==> src/rtl/pipeline_hazard_ctrl.sv <==
// Pipeline hazard controller: load-use stall, mult/div occupancy,
// memory-wait stall with a sticky watchdog, and a saturating stall counter.
module pipeline_hazard_ctrl #(
    parameter int unsigned MD_LAT   = 4,
    parameter int unsigned WAIT_MAX = 255
) (
    input  logic        clk,
    input  logic        reset,
    input  logic        idex_memrd,
    input  logic [4:0]  idex_rt,
    input  logic [4:0]  ifid_rs,
    input  logic [4:0]  ifid_rt,
    input  logic        ifid_uses_rt,
    input  logic        ifid_md,
    input  logic        branch_taken,
    input  logic        jump,
    input  logic        mem_wait,
    output logic        pc_wr,
    output logic        ifid_wr,
    output logic        ifid_flush,
    output logic        idex_flush,
    output logic        pipe_wr,
    output logic        md_start,
    output logic        md_busy,
    output logic        mem_timeout,
    output logic [15:0] stall_count
);

    localparam int unsigned MD_W    = 4;
    localparam int unsigned WAIT_W  = 8;
    localparam int unsigned STALL_W = 16;

    localparam logic [MD_W-1:0]    MD_LOAD   = MD_W'(MD_LAT - 1);
    localparam logic [WAIT_W-1:0]  WAIT_LIM  = WAIT_W'(WAIT_MAX);
    localparam logic [STALL_W-1:0] STALL_SAT = '1;

    typedef enum logic [1:0] {
        RUN     = 2'd0,
        MDWAIT  = 2'd1,
        MEMWAIT = 2'd2
    } state_t;

    state_t              r_state;
    logic [MD_W-1:0]     r_md_cnt;
    logic [WAIT_W-1:0]   r_wait_cnt;
    logic                r_md_done;
    logic                r_lu_bubble;
    logic                r_timeout;
    logic [STALL_W-1:0]  r_stall_cnt;

    state_t              w_state_nxt;
    logic [MD_W-1:0]     w_md_cnt_nxt;
    logic [WAIT_W-1:0]   w_wait_cnt_nxt;
    logic                w_md_done_nxt;
    logic                w_lu_bubble_nxt;
    logic                w_timeout_nxt;
    logic                w_load_use;
    logic                w_pc_wr;
    logic                w_ifid_wr;
    logic                w_ifid_flush;
    logic                w_idex_flush;
    logic                w_pipe_wr;
    logic                w_md_start;
    logic                w_md_busy;

    // Load-use hazard between the load in ID/EX and the consumer in IF/ID
    assign w_load_use = idex_memrd && (idex_rt != 5'd0) &&
                        ((idex_rt == ifid_rs) || (ifid_uses_rt && (idex_rt == ifid_rt)));

    // Next-state, counter updates and pipeline control outputs
    always_comb begin
        w_state_nxt     = r_state;
        w_md_cnt_nxt    = r_md_cnt;
        w_wait_cnt_nxt  = r_wait_cnt;
        w_md_done_nxt   = r_md_done;
        w_lu_bubble_nxt = 1'b0;
        w_timeout_nxt   = r_timeout;
        w_pc_wr         = 1'b1;
        w_ifid_wr       = 1'b1;
        w_pipe_wr       = 1'b1;
        w_ifid_flush    = 1'b0;
        w_idex_flush    = 1'b0;
        w_md_start      = 1'b0;
        w_md_busy       = 1'b0;

        case (r_state)
            RUN, MEMWAIT: begin
                if (mem_wait) begin
                    w_pc_wr     = 1'b0;
                    w_ifid_wr   = 1'b0;
                    w_pipe_wr   = 1'b0;
                    w_state_nxt = MEMWAIT;
                    if (r_state == RUN) begin
                        w_wait_cnt_nxt = WAIT_W'(1);
                    end else if (r_wait_cnt < WAIT_LIM) begin
                        w_wait_cnt_nxt = r_wait_cnt + WAIT_W'(1);
                    end
                end else begin
                    // Memory ready: issue rules are identical in RUN and MEMWAIT
                    w_state_nxt = RUN;
                    if (ifid_md && !r_md_done) begin
                        w_md_start   = 1'b1;
                        w_pc_wr      = 1'b0;
                        w_ifid_wr    = 1'b0;
                        w_idex_flush = 1'b1;
                        w_state_nxt  = MDWAIT;
                        w_md_cnt_nxt = MD_LOAD;
                    end else if (w_load_use && !r_lu_bubble) begin
                        // Held hazard after its bubble is the same instance: no second bubble
                        w_pc_wr         = 1'b0;
                        w_ifid_wr       = 1'b0;
                        w_idex_flush    = 1'b1;
                        w_lu_bubble_nxt = 1'b1;
                    end else if (branch_taken || jump) begin
                        w_ifid_flush = 1'b1;
                    end
                    if (w_ifid_wr) begin
                        w_md_done_nxt = 1'b0;
                    end
                end
            end
            MDWAIT: begin
                w_pc_wr      = 1'b0;
                w_ifid_wr    = 1'b0;
                w_idex_flush = 1'b1;
                w_md_busy    = 1'b1;
                w_pipe_wr    = !mem_wait;
                if (r_md_cnt == '0) begin
                    w_md_done_nxt = 1'b1;
                    if (mem_wait) begin
                        w_state_nxt    = MEMWAIT;
                        w_wait_cnt_nxt = WAIT_W'(1);
                    end else begin
                        w_state_nxt = RUN;
                    end
                end else begin
                    w_md_cnt_nxt = r_md_cnt - MD_W'(1);
                end
            end
            default: begin
                w_state_nxt = RUN;
            end
        endcase

        // Watchdog trips as the wait counter reaches its limit
        if ((w_state_nxt == MEMWAIT) && (w_wait_cnt_nxt == WAIT_LIM)) begin
            w_timeout_nxt = 1'b1;
        end
    end

    // Outputs forced low while reset is asserted
    assign pc_wr       = w_pc_wr      && !reset;
    assign ifid_wr     = w_ifid_wr    && !reset;
    assign pipe_wr     = w_pipe_wr    && !reset;
    assign ifid_flush  = w_ifid_flush && !reset;
    assign idex_flush  = w_idex_flush && !reset;
    assign md_start    = w_md_start   && !reset;
    assign md_busy     = w_md_busy    && !reset;
    assign mem_timeout = r_timeout;
    assign stall_count = r_stall_cnt;

    // State and counter registers
    always_ff @(posedge clk or posedge reset) begin
        if (reset) begin
            r_state     <= RUN;
            r_md_cnt    <= '0;
            r_wait_cnt  <= '0;
            r_md_done   <= 1'b0;
            r_lu_bubble <= 1'b0;
            r_timeout   <= 1'b0;
        end else begin
            r_state     <= w_state_nxt;
            r_md_cnt    <= w_md_cnt_nxt;
            r_wait_cnt  <= w_wait_cnt_nxt;
            r_md_done   <= w_md_done_nxt;
            r_lu_bubble <= w_lu_bubble_nxt;
            r_timeout   <= w_timeout_nxt;
        end
    end

    // Saturating count of cycles with the PC held
    always_ff @(posedge clk or posedge reset) begin
        if (reset) begin
            r_stall_cnt <= '0;
        end else if (!pc_wr && (r_stall_cnt != STALL_SAT)) begin
            r_stall_cnt <= r_stall_cnt + STALL_W'(1);
        end
    end

endmodule

==> config.mk <==
export PLATFORM = asap7
export DESIGN_NAME = pipeline_hazard_ctrl
export DESIGN_NICKNAME = d
export VERILOG_FILES = /design/src/rtl/pipeline_hazard_ctrl.sv
export SDC_FILE = /design/constraint.sdc
export NUM_CORES = 1
export LEC_CHECK = 0
export ABC_AREA = 1
export CAP_MARGIN = 30
export CORE_AREA = 1 1 13.6 13.8
export CORNER = BC
export DETAILED_ROUTE_END_ITERATION = 12
export DIE_AREA = 0 0 14.6 14.8
export DONT_BUFFER_PORTS = 1
export MAX_ROUTING_LAYER = M5
export PLACE_DENSITY = 0.48
export SLEW_MARGIN = 20
export SYNTH_ARGS = -nofsm -noshare
export SYNTH_HDL_FRONTEND = slang
export SYNTH_SLANG_ARGS = --single-unit
export TNS_END_PERCENT = 100
==> constraint.sdc <==
# times in ps, capacitances in fF
create_clock -name clk -period 220 [get_ports clk]
set_input_delay 33 -clock clk [delete_from_list [all_inputs] [get_ports clk]]
set_output_delay 33 -clock clk [all_outputs]
set_load 0.5 [all_outputs]
# Word-level counts from Yosys, hierarchy flattened
# Index checks and enable logic that the tools add are counted.
# W data, S select, Z words.
[op_classes] add_sub_neg=3 n_mul=0 div=0 order_cmp=1 n_eq_ne=12 n_shift=0 mux=45 bitwise=0 reduce_logical=28
[ops] operator="$mux W8" count=5
[ops] operator="$mux W1" count=26
[ops] operator="$add A16 B1 Y16 const B" count=1
[ops] operator="$ne A16 B16 Y1 const B" count=1
[ops] operator="$pmux W8 S2" count=1
[ops] operator="$logic_and A1 B1 Y1" count=14
[ops] operator="$mux W4" count=3
[ops] operator="$eq A5 B5 Y1" count=2
[ops] operator="$pmux W1 S2" count=5
[ops] operator="$add A8 B1 Y8 const B" count=1
[ops] operator="$eq A8 B8 Y1 const B" count=1
[ops] operator="$lt A8 B8 Y1 const B" count=1
[ops] operator="$ne A2 B2 Y1 const B" count=4
[ops] operator="$pmux W4 S2" count=1
[ops] operator="$reduce_and A4 Y1" count=2
[ops] operator="$mux W2" count=3
[ops] operator="$logic_not A1 Y1" count=5
[ops] operator="$reduce_bool A5 Y1" count=1
[ops] operator="$eq A2 B2 Y1 const B" count=2
[ops] operator="$logic_not A4 Y1" count=1
[ops] operator="$pmux W2 S2" count=1
[ops] operator="$sub A4 B1 Y4 const B" count=1
[ops] operator="$eq A2 B1 Y1 const B" count=1
[ops] operator="$logic_not A2 Y1" count=1
[ops] operator="other kinds (4)" count=5
[totals] regBits=33 latchBits=0 ramBits=0 mem_bits_ro=0 wordCells=96 mem_count=0

# Longest topological paths before layout
# Gate-level depths: netlist (run 1).
[logic_depth] depth_word=12 mapped_depth=11 ltp_nobuf=11

# Least setup slack after synthesis (run 1)
# No wires, ideal clock.
[synth_timing] kind="register -> register" startpoint="register r_stall_cnt[1] (netlist: stall_count[1])" endpoint="register r_stall_cnt[9] (netlist: stall_count[9])" setup_time_ps=14.9 t_arrival_ps=218.8 required_time_ps=205.1 path_slack_ps=-13.7 stages_incl_launch_ff=10 path_buffers=1 synth_period_minus_slack_ps=233.7 cell_sequence="DFFASRHQNx1 NOR3x2 NAND3x2 NOR3x2 NAND3x2 NOR3x2 AOI21x1 BUFx12f NAND2x2 NAND2x2"
[synth_via] elab_chain_cells=2 elab_cells_between_ends=3 cone_classes="add/sub (1); eq/ne (1); reduce/logical (1)"
[synth_rtl] element="start: declaration" line="49" text="logic [STALL_W-1:0] r_stall_cnt;"
[synth_rtl] element="start signal: assignment" line="186" text="r_stall_cnt <= r_stall_cnt + STALL_W'(1);"
[synth_rtl] element="parallel branches: the longest is 2 deep, another holds $add A16 B1 Y16"
# Several ways; the timed one is not identified.
# A chain may end at the register's enable or synchronous reset.

# Worst setup path in the final report (run 1)
[layout_timing] startpoint="register r_stall_cnt[1] (netlist: stall_count[1])" endpoint="register r_stall_cnt[12] (netlist: stall_count[12])"
# The elaborated chain is that of the path after synthesis.

==> results.sh, run 1 <==
export IMPL_r2r_start="stall_count[1]$_DFFE_PP0P_"
export IMPL_final_layout_size_suffix_gt1_share_pct=32.6
export IMPL_period_share_pct=96.1
export IMPL_final_setup_tns_ps=0
export IMPL_cts_made_buffers=5
export IMPL_slew_headroom_pct=83.6
export IMPL_synthCells=288
export IMPL_maxCapViolCount=0
export IMPL_grt_pass1_vias=2332
export IMPL_clk_pin_slew_ps=17
export IMPL_synth_seq_cells=33
export IMPL_period_needed_ps=211
export IMPL_gr_total_overflow=0
export IMPL_synth_area_leaders="DFFASRHQNx1 32%, NAND2x1 10%, NAND2x2 7.2%"
export IMPL_dpl_hpwl_um=593
export IMPL_die_x_um=14.6
export IMPL_total_power_mw=1.15
export IMPL_cp_data_required_time_ps=250
export IMPL_ys_seq_area_share_pct=32.5
export IMPL_max_stage_delay_ps=44
export IMPL_io_pins=47
export IMPL_crit_fanout=4
export IMPL_r2r_end="stall_count[12]$_DFFE_PP0P_"
export IMPL_synth_top_cell_area_share_pct=32.5
export IMPL_r2r_setup_slack_ps=9
export IMPL_clockRootBuffer="BUFx4"
export IMPL_arrival_ps=242
export IMPL_worst_pin_slew_ps=52.5
export IMPL_cts_tree="done"
export IMPL_static_leakage_power_nw=26.0
export IMPL_start_kind="register"
export IMPL_min_path_cells=2
export IMPL_vdd_drop_max_mv=5.73
export IMPL_wire_per_inst_um=1.60
export IMPL_dieArea_um2=216
export IMPL_synthToLayoutAreaGrowth_pct=21.4
export IMPL_drv_slew=0
export IMPL_power_density_nw_per_um2=24600
export IMPL_clock_latency_ps=43
export IMPL_core_area_um2=159
export IMPL_diodes=0
export IMPL_dr_pass1_iters=2
export IMPL_fmax_mhz=4730
export IMPL_critPathKind="reg2reg"
export IMPL_finalSetupViolations=0
export IMPL_detail_route_antenna_nets=0
export IMPL_run_status="completed"
export IMPL_drc_errors=0
export IMPL_die_height_um=14.8
export IMPL_yosysTopAreaCell="DFFASRHQNx1"
export IMPL_via_per_inst=5.32
export IMPL_grt_max_degree=17
export IMPL_synth_distinct_cells=30
export IMPL_routabilityCongestion=0.551
export IMPL_routed_wl_um=727
export IMPL_ys_warn_count=1
export IMPL_worst_r2r_cell_count=11
export IMPL_htreeDepth=2
export IMPL_port_buffers=0
export IMPL_hold_viol=0
export IMPL_crit_buf_inv=2
export IMPL_endpoint_kind="register"
export IMPL_hold_end="r_wait_cnt[1]$_DFF_PP0_"
export IMPL_hold_path_class="in2reg"
export IMPL_grt_util_all_layers_pct=5.62
export IMPL_cts_max_path_buffers=2
export IMPL_finalClockSkew_ps=3.04
export IMPL_holdCritStartpoint="mem_wait"
export IMPL_syn_area_um2=38.5
export IMPL_crit_family="simple AND/OR/NAND/NOR gates"
export IMPL_grt_pass1_wl_um=1170
export IMPL_start_util_pct=24.2
export IMPL_nets=381
export IMPL_row_count=47
export IMPL_clock_sinks=33
export IMPL_vias=2408
export IMPL_drt_iter0_markers=44
export IMPL_rsz0062_at_grt="true"
export IMPL_critPathSlowestCell="DFFASRHQNx1"
export IMPL_path_cells="BUFx6f -> NOR2x2 -> NAND2x2 -> NOR3x1 -> NAND3x1 -> NOR3x1 -> BUFx3 -> NAND2x2 -> XOR2x2 -> NAND2x1 -> NAND2x1"
export IMPL_syn_area_per_cell_um2=0.134
cells in the mapped netlist (all sizes together):
cell       number
AND2           14
XOR2           11
OAI21          12
TIEHI           1
XNOR2           9
OA211           1
AOI22           1
BUF             6
AO21           14
NAND3           8
NOR2           28
AO22            1
DFFASRHQN      33
OR4             1
AOI21          12
OA21            5
AND3            5
OAI22           2
INV            49
NOR3            8
NAND2          65
OR2             2
repair_timing:
action | 4_1_cts | 5_1_grt
setup endpoints to repair | 14 | 14
hold endpoints to repair | 5 | 0
setup buffers | 3 | 6
hold buffers | 3 | 0
gates resized for setup | 2 | 11
pin swaps | 0 | 6
state kept, by name (all words and copies together), names as in the netlist:
signal / flops
stall_count: 16
r_wait_cnt: 8
r_md_cnt: 4
r_state: 2
mem_timeout: 1
r_lu_bubble: 1
r_md_done: 1
through the flow:
step	area, µm²	hold WS (ps)	std cells	utilization [%]	setup slack [ps]
after floorplan	39.9	35.8	320	-	-11.4
after global placement	44.2	31.1	433	27.8	1.75
after detailed placement	44.2	31.1	433	27.8	-1.21
after CTS	45.6	1.35	447	28.7	0.240
after global routing	46.8	1.50	453	29.4	-0.504
final	46.8	2.33	453	29.4	8.55
where the power goes:
part / total [mW] / internal, mW / switching (mW) / leakage, nW
Sequential: 0.311 / 0.258 / 0.0528 / 3.54
Combinational: 0.672 / 0.308 / 0.364 / 21.9
Clock: 0.169 / 0.0800 / 0.0891 / 0.647
cells by family (layout without fill, tap and decap cells):
| group | count (synthesis) | in the layout | synth area share [%] |
|---|---|---|---|
| other | 1 | 33 | 0.114 |
| and+or+nand+nor | 131 | 131 | 37.5 |
| xor gates and xnor gates | 20 | 20 | 8.67 |
| DFF | 33 | 33 | 32.5 |
| AOI/OAI and AO/OA | 48 | 48 | 13.6 |
| buffers and inverters | 55 | 94 | 7.65 |
worst max-delay path by stage:
stage / from / end / slack [ps] / depth (start not counted)
final: stall_count[1]$_DFFE_PP0P_ / stall_count[12]$_DFFE_PP0P_ / 9 / 11
after global routing: stall_count[1]$_DFFE_PP0P_ / stall_count[12]$_DFFE_PP0P_ / -0.5 / 11
after CTS: stall_count[0]$_DFFE_PP0P_ / stall_count[10]$_DFFE_PP0P_ / 0.2 / 9
after detailed placement: stall_count[1]$_DFFE_PP0P_ / stall_count[3]$_DFFE_PP0P_ / -1 / 10
after global placement: stall_count[1]$_DFFE_PP0P_ / stall_count[10]$_DFFE_PP0P_ / 2 / 9
after floorplan: stall_count[1]$_DFFE_PP0P_ / stall_count[9]$_DFFE_PP0P_ / -11 / 9
per-layer routing:
layer  global-route usage, %  routed length, µm
M3                      7.99                328
M4                      2.55                 86
M7                         -                  0
M5                      1.07                 15
M6                         -                  0
M2                      9.56                296
cell type report:
class                      instances  area (µm²)
fill                             753         112
timing repair buffer              37        3.54
inverter                          49        2.26
sequential                        33        12.5
clock buffer                       6       0.685
clock inverter                     2       0.160
tie                               33        1.44
multi-input combinational        199        23.4
tap                               94        2.74
cell usage in the layout, fill, tap and decap left out, types with 2 or more instances in the layout:
master	Yosys	layout
OAI22x1	2	2
INVx1	45	41
TIEHIx1	1	33
BUFx3	0	28
NAND3x1	6	6
NOR2x2	1	3
NOR3x1	5	5
BUFx4	0	5
OA21x2	5	5
NAND3x2	2	2
AO21x1	14	14
XOR2x2	11	11
NOR3x2	3	3
NOR2x1	27	25
NAND2x2	19	23
DFFASRHQNx1	33	33
OAI21x1	12	12
BUFx2	3	3
BUFx6f	1	6
XNOR2x1	9	9
INVx2	4	8
AND2x2	14	13
AND3x1	5	5
NAND2x1	46	42
OR2x2	2	2
AOI21x1	12	12
Note: power is estimated with default switching activity, not from simulation.
==> run 2, diff against run 1 <==
Settings changed: PLACE_DENSITY 0.48 to not set, PLACE_DENSITY_LB_ADDON set to 0.1.
==> run 2 against run 1 <==
  * Largest power group unchanged
  * Die area unchanged
  * Wire length rose by 3.9%
  * Register-to-register slack lost 4 ps
  * Via count down 0.87%
==> results.sh, run 2 (synthesis gave the netlist of run 1 again) <==
export IMPL_routed_wl_um=755
export IMPL_m3_usage_pct=8.81
export IMPL_regArea_um2=12.5
export IMPL_slew_headroom_pct=80.0
export IMPL_crit_fanout=8
export IMPL_port_buffers=0
export IMPL_wire_per_inst_um=1.66
export IMPL_dp_slack_ps=3.58
export IMPL_worst_pin_slew_ps=64.0
export IMPL_dpl_instance_area_um2=44.7
export IMPL_final_cell_area_um2=46.5
export IMPL_holdWs_ps=2.67
export IMPL_start_kind="register"
export IMPL_grt_util_all_layers_pct=5.96
export IMPL_fmax_mhz=4650
export IMPL_max_stage_delay_ps=51
export IMPL_clockRootBuffer="BUFx4"
export IMPL_r2r_setup_slack_ps=5
export IMPL_finalClockSkew_ps=2.21
export IMPL_cts_made_buffers=5
export IMPL_grt_max_degree=21
export IMPL_hold_viol=0
export IMPL_largest_register_ffs=16
export IMPL_clock_latency_ps=42
export IMPL_period_share_pct=97.8
export IMPL_layout_setup_ws_ps=4.81
export IMPL_power_density_nw_per_um2=24400
export IMPL_io_pins=47
export IMPL_rsz0062_at_grt="true"
export IMPL_via_per_inst=5.26
export IMPL_vias=2387
export IMPL_final_setup_tns_ps=0
export IMPL_hold_end="r_wait_cnt[1]$_DFF_PP0_"
export IMPL_gr_total_overflow=0
export IMPL_cts_max_path_buffers=2
export IMPL_row_count=47
export IMPL_use_m2_pct=9.80
export IMPL_clock_sinks=33
export IMPL_die_x_um=14.6
export IMPL_critPathSlowestCell="DFFASRHQNx1"
export IMPL_run_status="completed"
export IMPL_finalSetupViolations=0
export IMPL_critPathKind="reg2reg"
export IMPL_r2r_start="stall_count[0]$_DFFE_PP0P_"
export IMPL_core_area_um2=159
export IMPL_drt_iter0_markers=52
export IMPL_r2r_end="stall_count[10]$_DFFE_PP0P_"
export IMPL_clk_pin_slew_ps=16
export IMPL_holdCritStartpoint="mem_wait"
export IMPL_grt_pass1_wl_um=1200
export IMPL_arrival_ps=244
export IMPL_dieArea_um2=216
export IMPL_hold_path_class="in2reg"
export IMPL_detail_route_antenna_nets=0
export IMPL_static_leakage_power_nw=26.0
export IMPL_grt_pass1_vias=2343
export IMPL_drv_slew=0
export IMPL_worst_r2r_cell_count=10
export IMPL_vdd_drop_max_mv=5.72
export IMPL_busiest_layer="M2"
export IMPL_diodes=0
export IMPL_final_common_cell="NAND2x1"
export IMPL_routabilityCongestion=0.545
export IMPL_dr_pass1_iters=4
export IMPL_mostFrequentLayoutCells="45 x NAND2x1, 42 x INVx1, 33 x DFFASRHQNx1, 33 x TIEHIx1, 32 x BUFx3"
export IMPL_cp_data_required_time_ps=249
export IMPL_crit_family="simple AND/OR/NAND/NOR gates"
export IMPL_start_util_pct=24.2
export IMPL_min_path_cells=2
export IMPL_grtUsagem4_pct=2.36
export IMPL_cts_tree="done"
export IMPL_final_layout_size_suffix_gt1_share_pct=31.4
export IMPL_final_core_util_pct=29.2
export IMPL_crit_buf_inv=2
export IMPL_fillers=800
export IMPL_path_cells="BUFx6f -> NOR3x2 -> NAND3x2 -> NOR3x2 -> NAND3x2 -> NOR3x2 -> AOI21x1 -> BUFx6f -> NAND2x1 -> NAND2x1"
export IMPL_dpl_hpwl_um=614
export IMPL_critPathMostFrequentCell="NOR3x2"
export IMPL_drc_errors=0
export IMPL_endpoint_kind="register"
export IMPL_htreeDepth=2
export IMPL_die_height_um=14.8
export IMPL_multi_input_area_um2=23.1
export IMPL_maxCapViolCount=0
export IMPL_period_needed_ps=215
export IMPL_nets=383
export IMPL_synthToLayoutAreaGrowth_pct=20.7
run 2: cell types whose count changed in the layout (fill, tap and decap cells not counted), moves of 2 or more:
| cell | change |
|---|---|
| NAND2x1 | +3 |
| BUFx6f | -2 |
| BUFx3 | +4 |
| NAND2x2 | -3 |
run 2: area by class of cell:
| type | count | share of cell area (%) |
|---|---|---|
| tie cells | 33 | 3.11 |
| repair buffers | 39 | 7.84 |
| clock buffers | 7 | 1.63 |
| inverters | 49 | 4.83 |
| well taps | 94 | 5.90 |
| flip-flops and latches | 33 | 26.9 |
| multi-input cells | 199 | 49.8 |
run 2: how the worst max path moves through the flow:
stage	from	endpoint	slack, ps	cells after the start
6_report	stall_count[0]$_DFFE_PP0P_	stall_count[10]$_DFFE_PP0P_	5	10
5_1_grt	stall_count[0]$_DFFE_PP0P_	stall_count[10]$_DFFE_PP0P_	-4	10
4_1_cts	r_md_done$_DFFE_PP0P_	ifid_flush	0.4	6
3_5_place_dp	stall_count[0]$_DFFE_PP0P_	stall_count[11]$_DFFE_PP0P_	4	10
3_3_place_gp	stall_count[0]$_DFFE_PP0P_	stall_count[11]$_DFFE_PP0P_	5	10
2_1_floorplan	stall_count[1]$_DFFE_PP0P_	stall_count[9]$_DFFE_PP0P_	-11	9
run 2: worst reg2reg max path: cells and delay by family, from the launching register on:
kind,cells,stage delay (ps)
buffers and inverters,2,40
AND/OR/NAND/NOR,7,97
flip-flops,1,51
AO/OA/AOI/OAI,1,15
run 2: repair_timing:
item                                    4_1_cts  5_1_grt
setup buffers                                 1        7
endpoints found under the hold margin        15        0
resized for setup                             2        3
hold buffers                                  2        0
endpoints found under the setup margin        1       14
pin swaps                                     0        7
run 2: per-layer routing:
metal	up-vias	routed length, µm
M2	1321	312
M7	-	0
M3	71	352
M5	0	27
M1	972	-
M6	0	0
M4	23	62
run 2: power breakdown:
part / internal (mW) / switching, mW / leakage [nW]
Sequential: 0.258 / 0.0507 / 3.54
Combinational: 0.309 / 0.355 / 21.9
Clock: 0.0806 / 0.0809 / 0.576
Total: 0.648 / 0.487 / 26.0
run 2: through the flow:
stage          instances  total power [mW]
2_1_floorplan        320             0.842
3_3_place_gp         437             0.967
3_5_place_dp         437             0.963
4_1_cts              447              1.14
5_1_grt              454              1.19
6_report             454              1.13
